**src/rtl/dram_v5_pkg.sv**
```systemverilog
// dram_v5_pkg: MIG command codes, burst geometry and requester-index sizing shared by the DRAM arbiter.
package dram_v5_pkg;
  localparam logic [2:0] CMD_WR = 3'b000;
  localparam logic [2:0] CMD_RD = 3'b001;
  localparam int BEATS_PER_BURST = 2;
  function automatic int req_idx_w(input int n);
    return (n > 1) ? $clog2(n) : 1;
  endfunction
endpackage

```
**src/rtl/dram_tag_fifo.sv**
```systemverilog
// dram_tag_fifo: small synchronous FIFO holding the requester index of each outstanding read burst.
module dram_tag_fifo #(
  parameter int DEPTH = 8,
  parameter int W = 1
) (
  input  logic         clk,
  input  logic         rst,
  input  logic         i_push,
  input  logic [W-1:0] i_data,
  input  logic         i_pop,
  output logic [W-1:0] o_data,
  output logic         o_full,
  output logic         o_empty
);
  localparam int AW = $clog2(DEPTH);
  logic [W-1:0] r_mem [DEPTH];
  logic [AW-1:0] r_wp, r_rp;
  logic [AW:0] r_cnt;
  logic w_push, w_pop;
  assign o_full = r_cnt == (AW+1)'(DEPTH);
  assign o_empty = r_cnt == '0;
  assign o_data = r_mem[r_rp];
  // a push into a full FIFO is fine when the head leaves in the same cycle
  assign w_pop = i_pop && !o_empty;
  assign w_push = i_push && (!o_full || w_pop);
  always_ff @(posedge clk)
    if (w_push) r_mem[r_wp] <= i_data;
  always_ff @(posedge clk or posedge rst)
    if (rst) begin
      r_wp <= '0;
      r_rp <= '0;
      r_cnt <= '0;
    end else begin
      r_wp <= r_wp + AW'(w_push);
      r_rp <= r_rp + AW'(w_pop);
      r_cnt <= r_cnt + (AW+1)'(w_push) - (AW+1)'(w_pop);
    end
endmodule

```
**src/rtl/dram_app_arbiter.sv**
```systemverilog
// dram_app_arbiter: round-robin sharing of the V5 MIG user interface; splits write bursts into two
// app beats and steers in-order read returns back to the issuing requester via a tag FIFO.
module dram_app_arbiter
  import dram_v5_pkg::*;
#(
  parameter int NREQ = 2,
  parameter int ADDR_WIDTH = 31,
  parameter int APPDATA_WIDTH = 64,
  parameter int TAG_DEPTH = 8
) (
  input  logic                              clk_sys,
  input  logic                              sys_rst,
  input  logic [NREQ-1:0]                   req_valid,
  output logic [NREQ-1:0]                   req_ready,
  input  logic [NREQ-1:0]                   req_write,
  input  logic [NREQ*ADDR_WIDTH-1:0]        req_addr,
  input  logic [NREQ*2*APPDATA_WIDTH-1:0]   req_wdata,
  input  logic [NREQ*APPDATA_WIDTH/4-1:0]   req_wmask,
  output logic [NREQ-1:0]                   rsp_valid,
  output logic                              rsp_last,
  output logic [APPDATA_WIDTH-1:0]          rsp_data,
  input  logic                              phy_init_done,
  input  logic                              app_af_afull,
  input  logic                              app_wf_afull,
  output logic                              app_af_wren,
  output logic [2:0]                        app_cmd,
  output logic [ADDR_WIDTH-1:0]             app_addr,
  output logic                              app_wf_wren,
  output logic [APPDATA_WIDTH-1:0]          app_data,
  output logic [APPDATA_WIDTH/8-1:0]        app_mask,
  input  logic                              app_rd_data_valid,
  input  logic [APPDATA_WIDTH-1:0]          app_rd_data,
  output logic                              rd_err
);
  localparam int IW = req_idx_w(NREQ);
  localparam int MW = APPDATA_WIDTH/8;
  localparam int BW = 2*APPDATA_WIDTH;
  localparam logic [0:0] IDLE = 1'b0;
  localparam logic [0:0] WR2 = 1'b1;
  logic [0:0] r_state;
  logic [IW-1:0] r_rr;
  logic [APPDATA_WIDTH-1:0] r_beat1;
  logic [MW-1:0] r_mask1;
  logic r_beat;
  logic [NREQ-1:0] w_elig;
  logic [ADDR_WIDTH-1:0] w_addr_a [NREQ];
  logic [BW-1:0] w_data_a [NREQ];
  logic [2*MW-1:0] w_mask_a [NREQ];
  logic [IW-1:0] w_win, w_idx, w_head;
  logic w_any, w_wr, w_tag_full, w_tag_empty, w_rd_ok;
  logic [BW-1:0] w_data;
  logic [2*MW-1:0] w_mask;
  for (genvar g = 0; g < NREQ; g++) begin : g_req
    assign w_addr_a[g] = req_addr[g*ADDR_WIDTH +: ADDR_WIDTH];
    assign w_data_a[g] = req_wdata[g*BW +: BW];
    assign w_mask_a[g] = req_wmask[g*2*MW +: 2*MW];
    assign w_elig[g] = req_valid[g] && r_state == IDLE && phy_init_done && !app_af_afull &&
                       (req_write[g] ? !app_wf_afull : !w_tag_full);
  end
  // scan downward so the nearest eligible requester at or after r_rr overwrites the rest
  always_comb begin
    w_win = '0;
    w_idx = '0;
    for (int k = NREQ-1; k >= 0; k--) begin
      w_idx = IW'((int'(r_rr) + k) % NREQ);
      w_win = w_elig[w_idx] ? w_idx : w_win;
    end
  end
  assign w_any = |w_elig;
  assign req_ready = w_any ? NREQ'(1) << w_win : '0;
  assign w_wr = req_write[w_win];
  assign w_data = w_data_a[w_win];
  assign w_mask = w_mask_a[w_win];
  assign w_rd_ok = app_rd_data_valid && !w_tag_empty;
  dram_tag_fifo #(.DEPTH(TAG_DEPTH), .W(IW)) u_tags (
    .clk(clk_sys),
    .rst(sys_rst),
    .i_push(w_any && !w_wr),
    .i_data(w_win),
    .i_pop(w_rd_ok && r_beat == 1'(BEATS_PER_BURST-1)),
    .o_data(w_head),
    .o_full(w_tag_full),
    .o_empty(w_tag_empty)
  );
  always_ff @(posedge clk_sys or posedge sys_rst)
    if (sys_rst) begin
      r_state <= IDLE;
      r_rr <= '0;
      r_beat1 <= '0;
      r_mask1 <= '0;
      r_beat <= 1'b0;
      app_af_wren <= 1'b0;
      app_cmd <= '0;
      app_addr <= '0;
      app_wf_wren <= 1'b0;
      app_data <= '0;
      app_mask <= '0;
      rsp_valid <= '0;
      rsp_last <= 1'b0;
      rsp_data <= '0;
      rd_err <= 1'b0;
    end else begin
      app_af_wren <= 1'b0;
      app_wf_wren <= 1'b0;
      if (r_state == WR2) begin
        app_wf_wren <= 1'b1;
        app_data <= r_beat1;
        app_mask <= r_mask1;
        r_state <= IDLE;
      end else if (w_any) begin
        app_af_wren <= 1'b1;
        app_cmd <= w_wr ? CMD_WR : CMD_RD;
        app_addr <= w_addr_a[w_win];
        r_rr <= IW'((int'(w_win) + 1) % NREQ);
        if (w_wr) begin
          app_wf_wren <= 1'b1;
          app_data <= w_data[APPDATA_WIDTH-1:0];
          app_mask <= w_mask[MW-1:0];
          r_beat1 <= w_data[BW-1:APPDATA_WIDTH];
          r_mask1 <= w_mask[2*MW-1:MW];
          r_state <= WR2;
        end
      end
      rsp_valid <= w_rd_ok ? NREQ'(1) << w_head : '0;
      rsp_last <= w_rd_ok && r_beat;
      rsp_data <= app_rd_data;
      r_beat <= r_beat ^ w_rd_ok;
      rd_err <= rd_err | (app_rd_data_valid && w_tag_empty);
    end
endmodule
```
**config.mk**
```make
export PLATFORM = ihp-sg13g2
export DESIGN_NAME = dram_app_arbiter
export DESIGN_NICKNAME = d
export VERILOG_FILES = /design/src/rtl/dram_v5_pkg.sv /design/src/rtl/dram_tag_fifo.sv /design/src/rtl/dram_app_arbiter.sv
export SDC_FILE = /design/constraint.sdc
export NUM_CORES = 1
export LEC_CHECK = 0
export BUFFER_PORTS_ARGS = -buffer_cell sg13g2_buf_2
export CAP_MARGIN = 40
export CORE_UTILIZATION = 49
export CTS_CLUSTER_SIZE = 6
export DETAILED_ROUTE_END_ITERATION = 10
export GPL_TIMING_DRIVEN = 0
export PLACE_DENSITY = 0.79
export SETUP_SLACK_MARGIN = 0.1
export SLEW_MARGIN = 40
export SYNTH_ARGS = -nofsm -noshare
export SYNTH_HDL_FRONTEND = slang
export SYNTH_SLANG_ARGS = --single-unit
```
**constraint.sdc**
```tcl
create_clock -name clk_sys -period 7.1 [get_ports clk_sys]
set_clock_uncertainty 0.2 [all_clocks]
set_input_delay 0.71 -clock clk_sys [delete_from_list [all_inputs] [get_ports clk_sys]]
set_output_delay 0.71 -clock clk_sys [all_outputs]
set_load 0.02 [all_outputs]
```
==> results.py, run 1 <==
metrics = {
    "outcome": {
        "status": "finished clean",
    },
    "global_routing": {
        "grt_use_total_pct": 13.6,
        "antenna_found_initial": 0,
        "grt_overflow_total": 0,
        "first_global_vias": 11815,
        "grt_pass1_wl_mm": 96.0,
        "grt_start_max_net_pins": 9,
    },
    "timing": {
        "fmax_ghz": 0.274,
        "drv_fanout": 0,
        "period_minus_slack_ns": 3.65,
        "finalSetupTns_ns": 0,
        "slew_headroom_pct": 83.1,
        "slew_violations": 0,
        "finalSetupViolations": 0,
        "rsz0062_at_grt": "no",
        "tightest_slew_ns": 0.424,
        "final_hold_viol_count": 0,
        "period_share_pct": 51.5,
    },
    "die": {
        "die_y_um": 251,
        "dieArea_um2": 63000,
        "start_util_pct": 50.1,
        "num_io_pins": 602,
        "nWellTaps": 0,
        "core_area_um2": 45600,
        "num_rows": 56,
        "dieWidth_um": 251,
    },
    "final_layout": {
        "diodes": 0,
        "stdcell_count": 1878,
        "seqCellArea_um2": 13100,
        "layout-drive-gt1-share_pct": 37.5,
        "syn_to_final_growth_pct": 38.3,
        "layout_common_cells": "608 x buf_2, 267 x dfrbpq_1, 199 x mux2_1",
        "fillCellCount": 2033,
        "fin_area_um2": 31600,
        "nNetsFinal": 2300,
        "multiInputGateArea_um2": 8080,
        "final_common_cell": "buf_2",
    },
    "power_and_ir_drop": {
        "peakVddDrop_uv": 3800,
        "leakage_nw": 1160,
        "p_per_area_nw_per_um2": 158,
        "p_total_w": 0.00499,
    },
    "synth": {
        "ys_types": 35,
        "synth_area_um2": 22800,
        "ys_seq_area_share_pct": 57.3,
        "yosysWarnings": 1,
        "avgSynthCellArea_um2": 20.8,
        "synth_seq_cells": 267,
        "netlist_instances": 1096,
    },
    "worst_hold_path": {
        "hold_path.class": "reg -> reg",
    },
    "drt": {
        "drt_iter0_markers": 786,
        "routedWlPerCell_um": 36.6,
        "drt_wl_total_mm": 68.8,
        "via_per_inst": 6.08,
        "postRouteAntennaNets": 0,
        "drc": 0,
        "drt_pass1_iterations": 5,
        "vias": 11413,
    },
    "critical_path": {
        "slowest_stage": "buf_1",
        "reg2reg_from": "u_tags.r_cnt[3]",
        "setup.worst_path.start": "phy_init_done",
        "cpLargestDelayFamily": "buffers and inverters",
        "path_class": "in -> out",
        "endpoint": "req_ready[0]",
        "cp.depth": 15,
        "worstPathMaxFanout": 8,
        "ff2ff_path_depth": 15,
        "end_kind": "output pin",
        "slowest_delay_ns": 0.34,
        "cp.arrival_ns": 2.74,
        "crit_buf_inv": 11,
        "rr_endpoint": "app_addr[18]",
        "crit_chain": "buf_2, nand2b_2, or2_1, buf_4, or4_1, buf_4, inv_2, buf_8, buf_1, buf_8, buf_1, buf_4, buf_1, nor2_1, buf_2",
        "ff2ff_setup_slack_ns": 4.47,
        "start_kind": "input port",
        "required_ns": 6.19,
    },
    "clock_network": {
        "cts_root_buf": "buf_8",
        "htree_levels": 3,
        "clock_latency_ns": 0.31,
        "post-cts-setup-buffers": 0,
        "clock_path_buffers": 3,
        "cts_buffers": 54,
        "ctsHoldBuffers": 0,
        "clock-sinks": 267,
        "cts_resized": 0,
        "cts_tree": "done",
        "path_clk_slew_ns": 0.02,
    },
    "run": {
        "cap_violations": 0,
    },
    "placed_design": {
        "dp_hpwl_mm": 56.3,
        "place_area_um2": 29200,
        "gp_congestion": 0.630,
        "portBuffers": 596,
        "placed_cells": 1820,
    },
}
[per-stage QoR]
stage,utilization (%),worst slack [ns],hold slack [ns]
final,69.2,3.45,0.0822
after global placement,62.1,-0.0468,0.0732
after CTS,69.2,3.39,0.0827
after floorplan,-,1.61,0.0606
after global routing,69.2,3.25,0.0990
after detailed placement,64.0,3.41,0.0753
[power breakdown]
| part | total [W] | internal (W) | switching, W |
|---|---|---|---|
| clock | 0.00157 | 0.00108 | 0.000493 |
| sequential | 0.00258 | 0.00246 | 0.000116 |
| combinational | 0.000840 | 0.000427 | 0.000413 |
[layout make-up]
type / count / area share, %
tie cells: 10 / 0.230
inverters: 100 / 1.73
flip-flops and latches: 267 / 41.4
repair buffers: 716 / 19.9
clock buffers: 58 / 7.64
multi-input cells: 635 / 25.6
plain buffers: 92 / 3.54
[how the worst min path moves through the flow]
stage / start / to / slack, ns / cells after the start
floorplan: r_beat / r_beat / 0.06 / 1
CTS: rd_err / rd_err / 0.08 / 1
global placement: rd_err / rd_err / 0.07 / 1
global route: rd_err / rd_err / 0.1 / 1
detailed placement: rd_err / rd_err / 0.08 / 1
finish: rd_err / rd_err / 0.08 / 1
[Yosys cell counts]
library cell / instances / area share [%]
and2_1: 2 / 0.079
and3_1: 2 / 0.11
nor4_2: 1 / 0.095
tielo: 1 / 0.032
nor2b_1: 3 / 0.12
tiehi: 1 / 0.032
or2_1: 4 / 0.16
inv_1: 98 / 2.3
dfrbpq_1: 267 / 57
o21ai_1: 61 / 2.4
xnor2_1: 7 / 0.44
a22oi_1: 2 / 0.095
a21oi_1: 6 / 0.24
mux2_1: 199 / 16
nor4_1: 6 / 0.29
buf_8: 20 / 2.1
nand2b_2: 1 / 0.064
a21o_1: 35 / 1.9
nand3_1: 35 / 1.4
nand2b_1: 62 / 2.5
buf_4: 14 / 0.89
nand2_1: 35 / 1.1
buf_1: 46 / 1.5
or4_1: 4 / 0.25
a221oi_1: 60 / 3.8
nor3_1: 3 / 0.12
nand4_1: 36 / 1.7
buf_2: 12 / 0.48
inv_2: 2 / 0.064
mux4_1: 2 / 0.33
and4_1: 1 / 0.064
nor3_2: 1 / 0.071
xor2_1: 1 / 0.064
nand3b_1: 1 / 0.056
nor2_1: 65 / 2.1
[kinds of logic (layout without fill, tap and decap cells)]
family                 after synthesis  after routing  share of synthesized area, %
AO/OA/AOI/OAI                      164            164                          8.51
XOR/XNOR                             8              8                         0.508
buffers and inverters              192            966                          7.29
flip-flops                         267            267                          57.3
multiplexers                       201            201                          16.1
other                                2             10                        0.0635
AND/OR/NAND/NOR                    262            262                          10.2
[sequential cells by signal (all words and copies together), names as in the netlist]
name          cells
r_beat1          64
r_rr              1
app_data         64
u_tags.r_wp       3
rsp_valid         2
r_mask1           8
rsp_last          1
app_mask          8
app_addr         31
u_tags.r_cnt      4
u_tags.r_mem      8
app_af_wren       1
rsp_data         64
r_beat            1
r_state           1
app_cmd           1
rd_err            1
app_wf_wren       1
u_tags.r_rp       3
[layer usage]
| layer | up-vias | wire [µm] | track usage [%] |
|---|---|---|---|
| Metal2 | 5446 | 36700 | 34.4 |
| Metal4 | 6 | 2080 | 0.268 |
| Metal3 | 363 | 29900 | 21.1 |
| Metal1 | 5598 | - | - |
| Metal5 | - | 97 | 0 |
Note: power is estimated with default switching activity, not from simulation.
==> inputs of run 2 (changes only) <==
CORE_UTILIZATION = 44   (was 49)
PLACE_DENSITY = 0.75   (was 0.79)
clock period = 3.1 ns   (was 7.1 ns; I/O delays follow)
==> run 2 against run 1 <==
Via count increased by 16%. Routed wire length increased by 18%. Register-to-register slack got worse by 4.2 ns. Clock power increased by 130%. Critical path type is now reg -> reg. Critical endpoint is now app_data[4]. Largest power group unchanged.
==> results.py, run 2 (synthesis results as in run 1) <==
metrics = {
    "timing": {
        "tightest_slew_ns": 0.435,
        "drv_fanout": 0,
        "slew_violations": 0,
        "rsz0062_at_grt": "no",
        "fmax_ghz": 0.357,
        "finalSetupViolations": 0,
        "period_minus_slack_ns": 2.80,
        "final_hold_viol_count": 0,
        "slew_headroom_pct": 82.7,
        "period_share_pct": 90.3,
    },
    "power_and_ir_drop": {
        "p_int_w": 0.00937,
        "power_frac_clock_pct": 30.9,
        "p_total_w": 0.0119,
        "p_per_area_nw_per_um2": 340,
        "peakVddDrop_uv": 5060,
        "switchingPower_w": 0.00254,
        "leakage_nw": 1360,
        "p_seq_share_pct": 49.7,
        "p_sw_share_pct": 21.3,
        "combPwrFrac_pct": 19.4,
    },
    "clock_network": {
        "cts_tree": "done",
        "clock_path_buffers": 3,
        "path_clk_slew_ns": 0.02,
        "cts_root_buf": "buf_8",
        "cts_buffers": 54,
        "htree_levels": 3,
        "clock_latency_ns": 0.32,
        "clock-sinks": 267,
    },
    "drt": {
        "routedWlPerCell_um": 39.0,
        "drt_wl_total_mm": 81.5,
        "postRouteAntennaNets": 0,
        "drc": 0,
        "via_per_inst": 6.36,
        "drt_pass1_iterations": 5,
        "vias": 13295,
        "drt_iter0_markers": 1186,
    },
    "placed_design": {
        "portBuffers": 596,
        "gp_congestion": 0.647,
        "dp_hpwl_mm": 56.0,
    },
    "final_layout": {
        "final_common_cell": "buf_2",
        "layout_common_cells": "610 x buf_2, 267 x dfrbpq_1, 212 x dlygate4sd3_1",
        "reg_top3": "app_data x64, r_beat1 x64, rsp_data x64",
        "layout-drive-gt1-share_pct": 33.9,
        "fillCellCount": 2033,
        "syn_to_final_growth_pct": 53.5,
        "nNetsFinal": 2513,
        "diodes": 0,
        "fin_util_pct": 69.1,
    },
    "die": {
        "num_rows": 59,
        "core_area_um2": 50700,
        "dieWidth_um": 263,
        "die_y_um": 263,
        "num_io_pins": 602,
        "nWellTaps": 0,
        "start_util_pct": 45.0,
        "dieArea_um2": 69100,
    },
    "global_routing": {
        "grt_pass1_wl_mm": 113,
        "grt_use_total_pct": 14.6,
        "grt_start_max_net_pins": 11,
        "grt_overflow_total": 0,
        "antenna_found_initial": 1,
        "first_global_vias": 13052,
    },
    "critical_path": {
        "end_kind": "flip-flop",
        "reg2reg_from": "u_tags.r_cnt[3]",
        "rr_endpoint": "app_data[4]",
        "worstPathMaxFanout": 8,
        "path_class": "reg -> reg",
        "required_ns": 3.08,
        "ff2ff_path_depth": 15,
        "start_kind": "flip-flop",
        "ff2ff_setup_slack_ns": 0.30,
        "cp.arrival_ns": 2.78,
        "setup.worst_path.start": "u_tags.r_cnt[3]",
    },
    "outcome": {
        "status": "finished clean",
    },
    "worst_hold_path": {
        "hold_path.class": "in -> reg",
        "hold_path_end": "app_data[47]",
        "whs_path_depth": 3,
        "min_from": "req_wdata[175]",
    },
    "run": {
        "cap_violations": 0,
    },
}
## run 2: cell count changes in the layout (fill, tap and decap cells not counted)
cell | before | now
inv_2 | 2 | 3
buf_4 | 14 | 15
inv_1 | 98 | 97
buf_2 | 608 | 610
dlygate4sd3_1 | 0 | 212
buf_1 | 166 | 164
## run 2: critical path, stage by stage, from the launching register on
cell and delay, ns:
dfrbpq_1 0.16, buf_2 0.07, buf_1 0.13, and2_1 0.10
buf_2 0.09, o21ai_1 0.13, buf_4 0.13, buf_1 0.18
and4_1 0.21, buf_4 0.12, buf_8 0.08, buf_2 0.15
buf_8 0.11, buf_1 0.19, a221oi_1 0.15, dlygate4sd3_1 0.44
## run 2: power by group through the flow
stage,combinational (W),sequential (W),clock (W)
CTS,0.00222,0.00590,0.00363
floorplan,0.000865,0.00613,0
finish,0.00231,0.00592,0.00368
global route,0.00244,0.00597,0.00381
detailed placement,0.00189,0.00592,0
global placement,0.00181,0.00594,0
## run 2: cell type report
type,count,area [µm²],share of cell area (%)
Multi-Input combinational cell,635,8080,23.0
Buffer,92,1120,3.19
Clock buffer,58,2410,6.88
Timing Repair Buffer,929,9760,27.8
Tie cell,10,72.6,0.207
Sequential cell,267,13100,37.3
Inverter,100,550,1.57
## run 2: worst max path at each step
stage	slack, ns	cells after the start	to
after floorplan	0.17	1	app_addr[0]
after global placement	-0.83	2	rsp_valid[0]
after detailed placement	0.23	15	req_ready[0]
after CTS	0.18	15	req_ready[0]
after global routing	0.15	15	req_ready[0]
final	0.30	15	app_data[4]
## run 2: per-layer routing
| layer | GRT usage [%] | vias to the layer above | wire (µm) |
|---|---|---|---|
| Metal3 | 21.7 | 795 | 33900 |
| Metal1 | - | 6034 | - |
| Metal2 | 37.2 | 6451 | 41700 |
| Metal4 | 1.07 | 15 | 5720 |
| Metal5 | 0 | - | 123 |
## run 2: what timing repair did
action	4_1_cts	5_1_grt
setup buffers	0	0
hold buffers	207	5
resized for setup	2	2
endpoints found under the hold margin	155	5
endpoints found under the setup margin	2	6
## run 2: per-stage QoR
stage	instance area (µm²)	worst slack, ns	instances	setup TNS, ns	hold slack (ns)
5_1_grt	35100	0.153	2091	0	0.00202
4_1_cts	35000	0.184	2085	0	0.000900
2_1_floorplan	22900	0.168	1104	0	0.0606
3_3_place_gp	28300	-0.830	1700	-183.70	0.0729
6_report	35100	0.300	2091	0	0.0149
3_5_place_dp	29200	0.225	1820	0	0.0770
==> inputs of run 3 (changes only) <==
PLACE_DENSITY = 0.78   (was 0.75)
==> run 3 against run 2 <==
Fmax down 1.7%. Total power up 0.38%. Via count up 1.6%. Worst hold slack worse by 0.0035 ns. Register-to-register slack worse by 0.02 ns. Core utilization about the same. Cell area about the same. Critical endpoint is now req_ready[0].
==> results.py, run 3 (synthesis results as in run 1) <==
metrics = {
    "final_layout": {
        "seqCellArea_um2": 13100,
        "stdcell_count": 2092,
        "layout_common_cells": "610 x buf_2, 267 x dfrbpq_1, 212 x dlygate4sd3_1",
        "fillCellCount": 2033,
        "reg_top3": "app_data x64, r_beat1 x64, rsp_data x64",
        "syn_to_final_growth_pct": 53.6,
        "diodes": 0,
        "final_common_cell": "buf_2",
        "nNetsFinal": 2514,
        "layout-drive-gt1-share_pct": 33.9,
        "multiInputGateArea_um2": 8080,
    },
    "global_routing": {
        "grt_start_max_net_pins": 9,
        "first_global_vias": 13443,
        "grt_pass1_wl_mm": 118,
        "grt_overflow_total": 0,
        "antenna_found_initial": 0,
        "grt_use_total_pct": 15.4,
    },
    "drt": {
        "postRouteAntennaNets": 0,
        "drc": 0,
        "routedWlPerCell_um": 40.6,
        "drt_iter0_markers": 1266,
        "drt_wl_total_mm": 84.9,
        "vias": 13512,
        "drt_pass1_iterations": 5,
        "via_per_inst": 6.46,
    },
    "die": {
        "num_rows": 59,
        "core_area_um2": 50700,
        "start_util_pct": 45.0,
        "num_io_pins": 602,
        "dieArea_um2": 69100,
        "nWellTaps": 0,
        "die_y_um": 263,
        "dieWidth_um": 263,
    },
    "timing": {
        "period_minus_slack_ns": 2.85,
        "finalSetupTns_ns": 0,
        "finalSetupViolations": 0,
        "fmax_ghz": 0.351,
        "slew_violations": 0,
        "drv_fanout": 0,
        "rsz0062_at_grt": "yes",
        "slew_headroom_pct": 82.1,
        "final_hold_viol_count": 0,
        "tightest_slew_ns": 0.448,
        "period_share_pct": 91.9,
    },
    "power_and_ir_drop": {
        "leakage_nw": 1370,
        "power_frac_clock_pct": 30.7,
        "peakVddDrop_uv": 4430,
        "p_sw_share_pct": 21.5,
        "p_int_w": 0.00938,
        "p_seq_share_pct": 49.6,
        "combPwrFrac_pct": 19.7,
        "switchingPower_w": 0.00257,
        "p_per_area_nw_per_um2": 341,
    },
    "critical_path": {
        "start_kind": "flip-flop",
        "cp.arrival_ns": 2.34,
        "path_class": "reg -> out",
        "worstPathMaxFanout": 8,
        "end_kind": "output pin",
        "required_ns": 2.59,
        "ff2ff_setup_slack_ns": 0.28,
    },
    "run": {
        "cap_violations": 0,
    },
    "clock_network": {
        "clock_path_buffers": 3,
        "path_clk_slew_ns": 0.03,
        "clock_latency_ns": 0.32,
        "cts_tree": "done",
        "htree_levels": 3,
        "cts_buffers": 54,
        "cts_root_buf": "buf_8",
        "clock-sinks": 267,
    },
    "placed_design": {
        "dp_hpwl_mm": 57.6,
        "gp_congestion": 0.649,
        "portBuffers": 596,
        "placed_cells": 1822,
    },
    "outcome": {
        "status": "finished clean",
    },
    "worst_hold_path": {
        "hold_path.class": "in -> reg",
    },
}
[run 3: cell count changes in the layout (fill, tap and decap cells not counted), sizes merged]
| cell | before | now |
|---|---|---|
| buf | 867 | 868 |
[run 3: final cells by class]
class	instances	share of cell area, %
repair buffers	930	27.8
inverters	100	1.57
plain buffers	92	3.19
clock buffers	58	6.88
flip-flops and latches	267	37.3
multi-input cells	635	23.0
tie cells	10	0.207
[run 3: worst paths after layout]
kind,start,cells after the start,end
worst min-delay path,req_wdata[175],3,app_data[47]
worst min register to register,rd_err,1,rd_err
min in group asynchronous,sys_rst,4,app_data[50]
worst max register to register,u_tags.r_cnt[3],15,app_data[16]
max in group asynchronous,sys_rst,7,rsp_data[15]
worst max-delay path,u_tags.r_cnt[3],15,req_ready[0]
[run 3: through the flow]
step                      util [%]  hold slack, ns  worst slack [ns]  total power, W  instance area (µm²)
after floorplan                  -          0.0606             0.168         0.00699                22900
after global placement        55.8          0.0735            -0.807         0.00776                28300
after detailed placement      57.5          0.0787             0.190         0.00783                29200
after CTS                     69.0        0.000511             0.136          0.0118                35000
after global routing          69.1         0.00197            0.0842          0.0122                35100
final                         69.1          0.0114             0.252          0.0120                35100
[run 3: what timing repair did]
| action | in CTS | in global routing |
|---|---|---|
| cloned | 0 | 0 |
| gates resized for setup | 2 | 2 |
| hold buffers | 209 | 3 |
| setup buffers | 0 | 0 |
| hold endpoints to repair | 155 | 3 |
| setup endpoints to repair | 2 | 21 |
[run 3: power by group through the flow]
stage | Sequential [W] | Clock, W | Combinational (W)
2_1_floorplan | 0.00613 | 0 | 0.000865
3_3_place_gp | 0.00595 | 0 | 0.00182
3_5_place_dp | 0.00593 | 0 | 0.00190
4_1_cts | 0.00590 | 0.00362 | 0.00224
5_1_grt | 0.00599 | 0.00379 | 0.00247
6_report | 0.00593 | 0.00367 | 0.00235
[run 3: metal layers]
metal | track usage (%) | wire [µm] | up-vias
Metal5 | 0 | 114 | -
Metal4 | 1.50 | 6640 | 18
Metal3 | 22.2 | 34200 | 915
Metal2 | 39.7 | 44000 | 6540
Metal1 | - | - | 6039
[run 3: critical path, cell delays in order, from the launching register on]
cell      delay, ns
dfrbpq_1       0.17
buf_2          0.07
buf_1          0.14
nor2b_1        0.14
a221oi_1       0.11
or4_1          0.23
buf_4          0.11
inv_2          0.06
buf_8          0.09
buf_4          0.16
buf_8          0.10
buf_2          0.16
buf_4          0.15
buf_1          0.17
nor2_1         0.06
buf_2          0.11
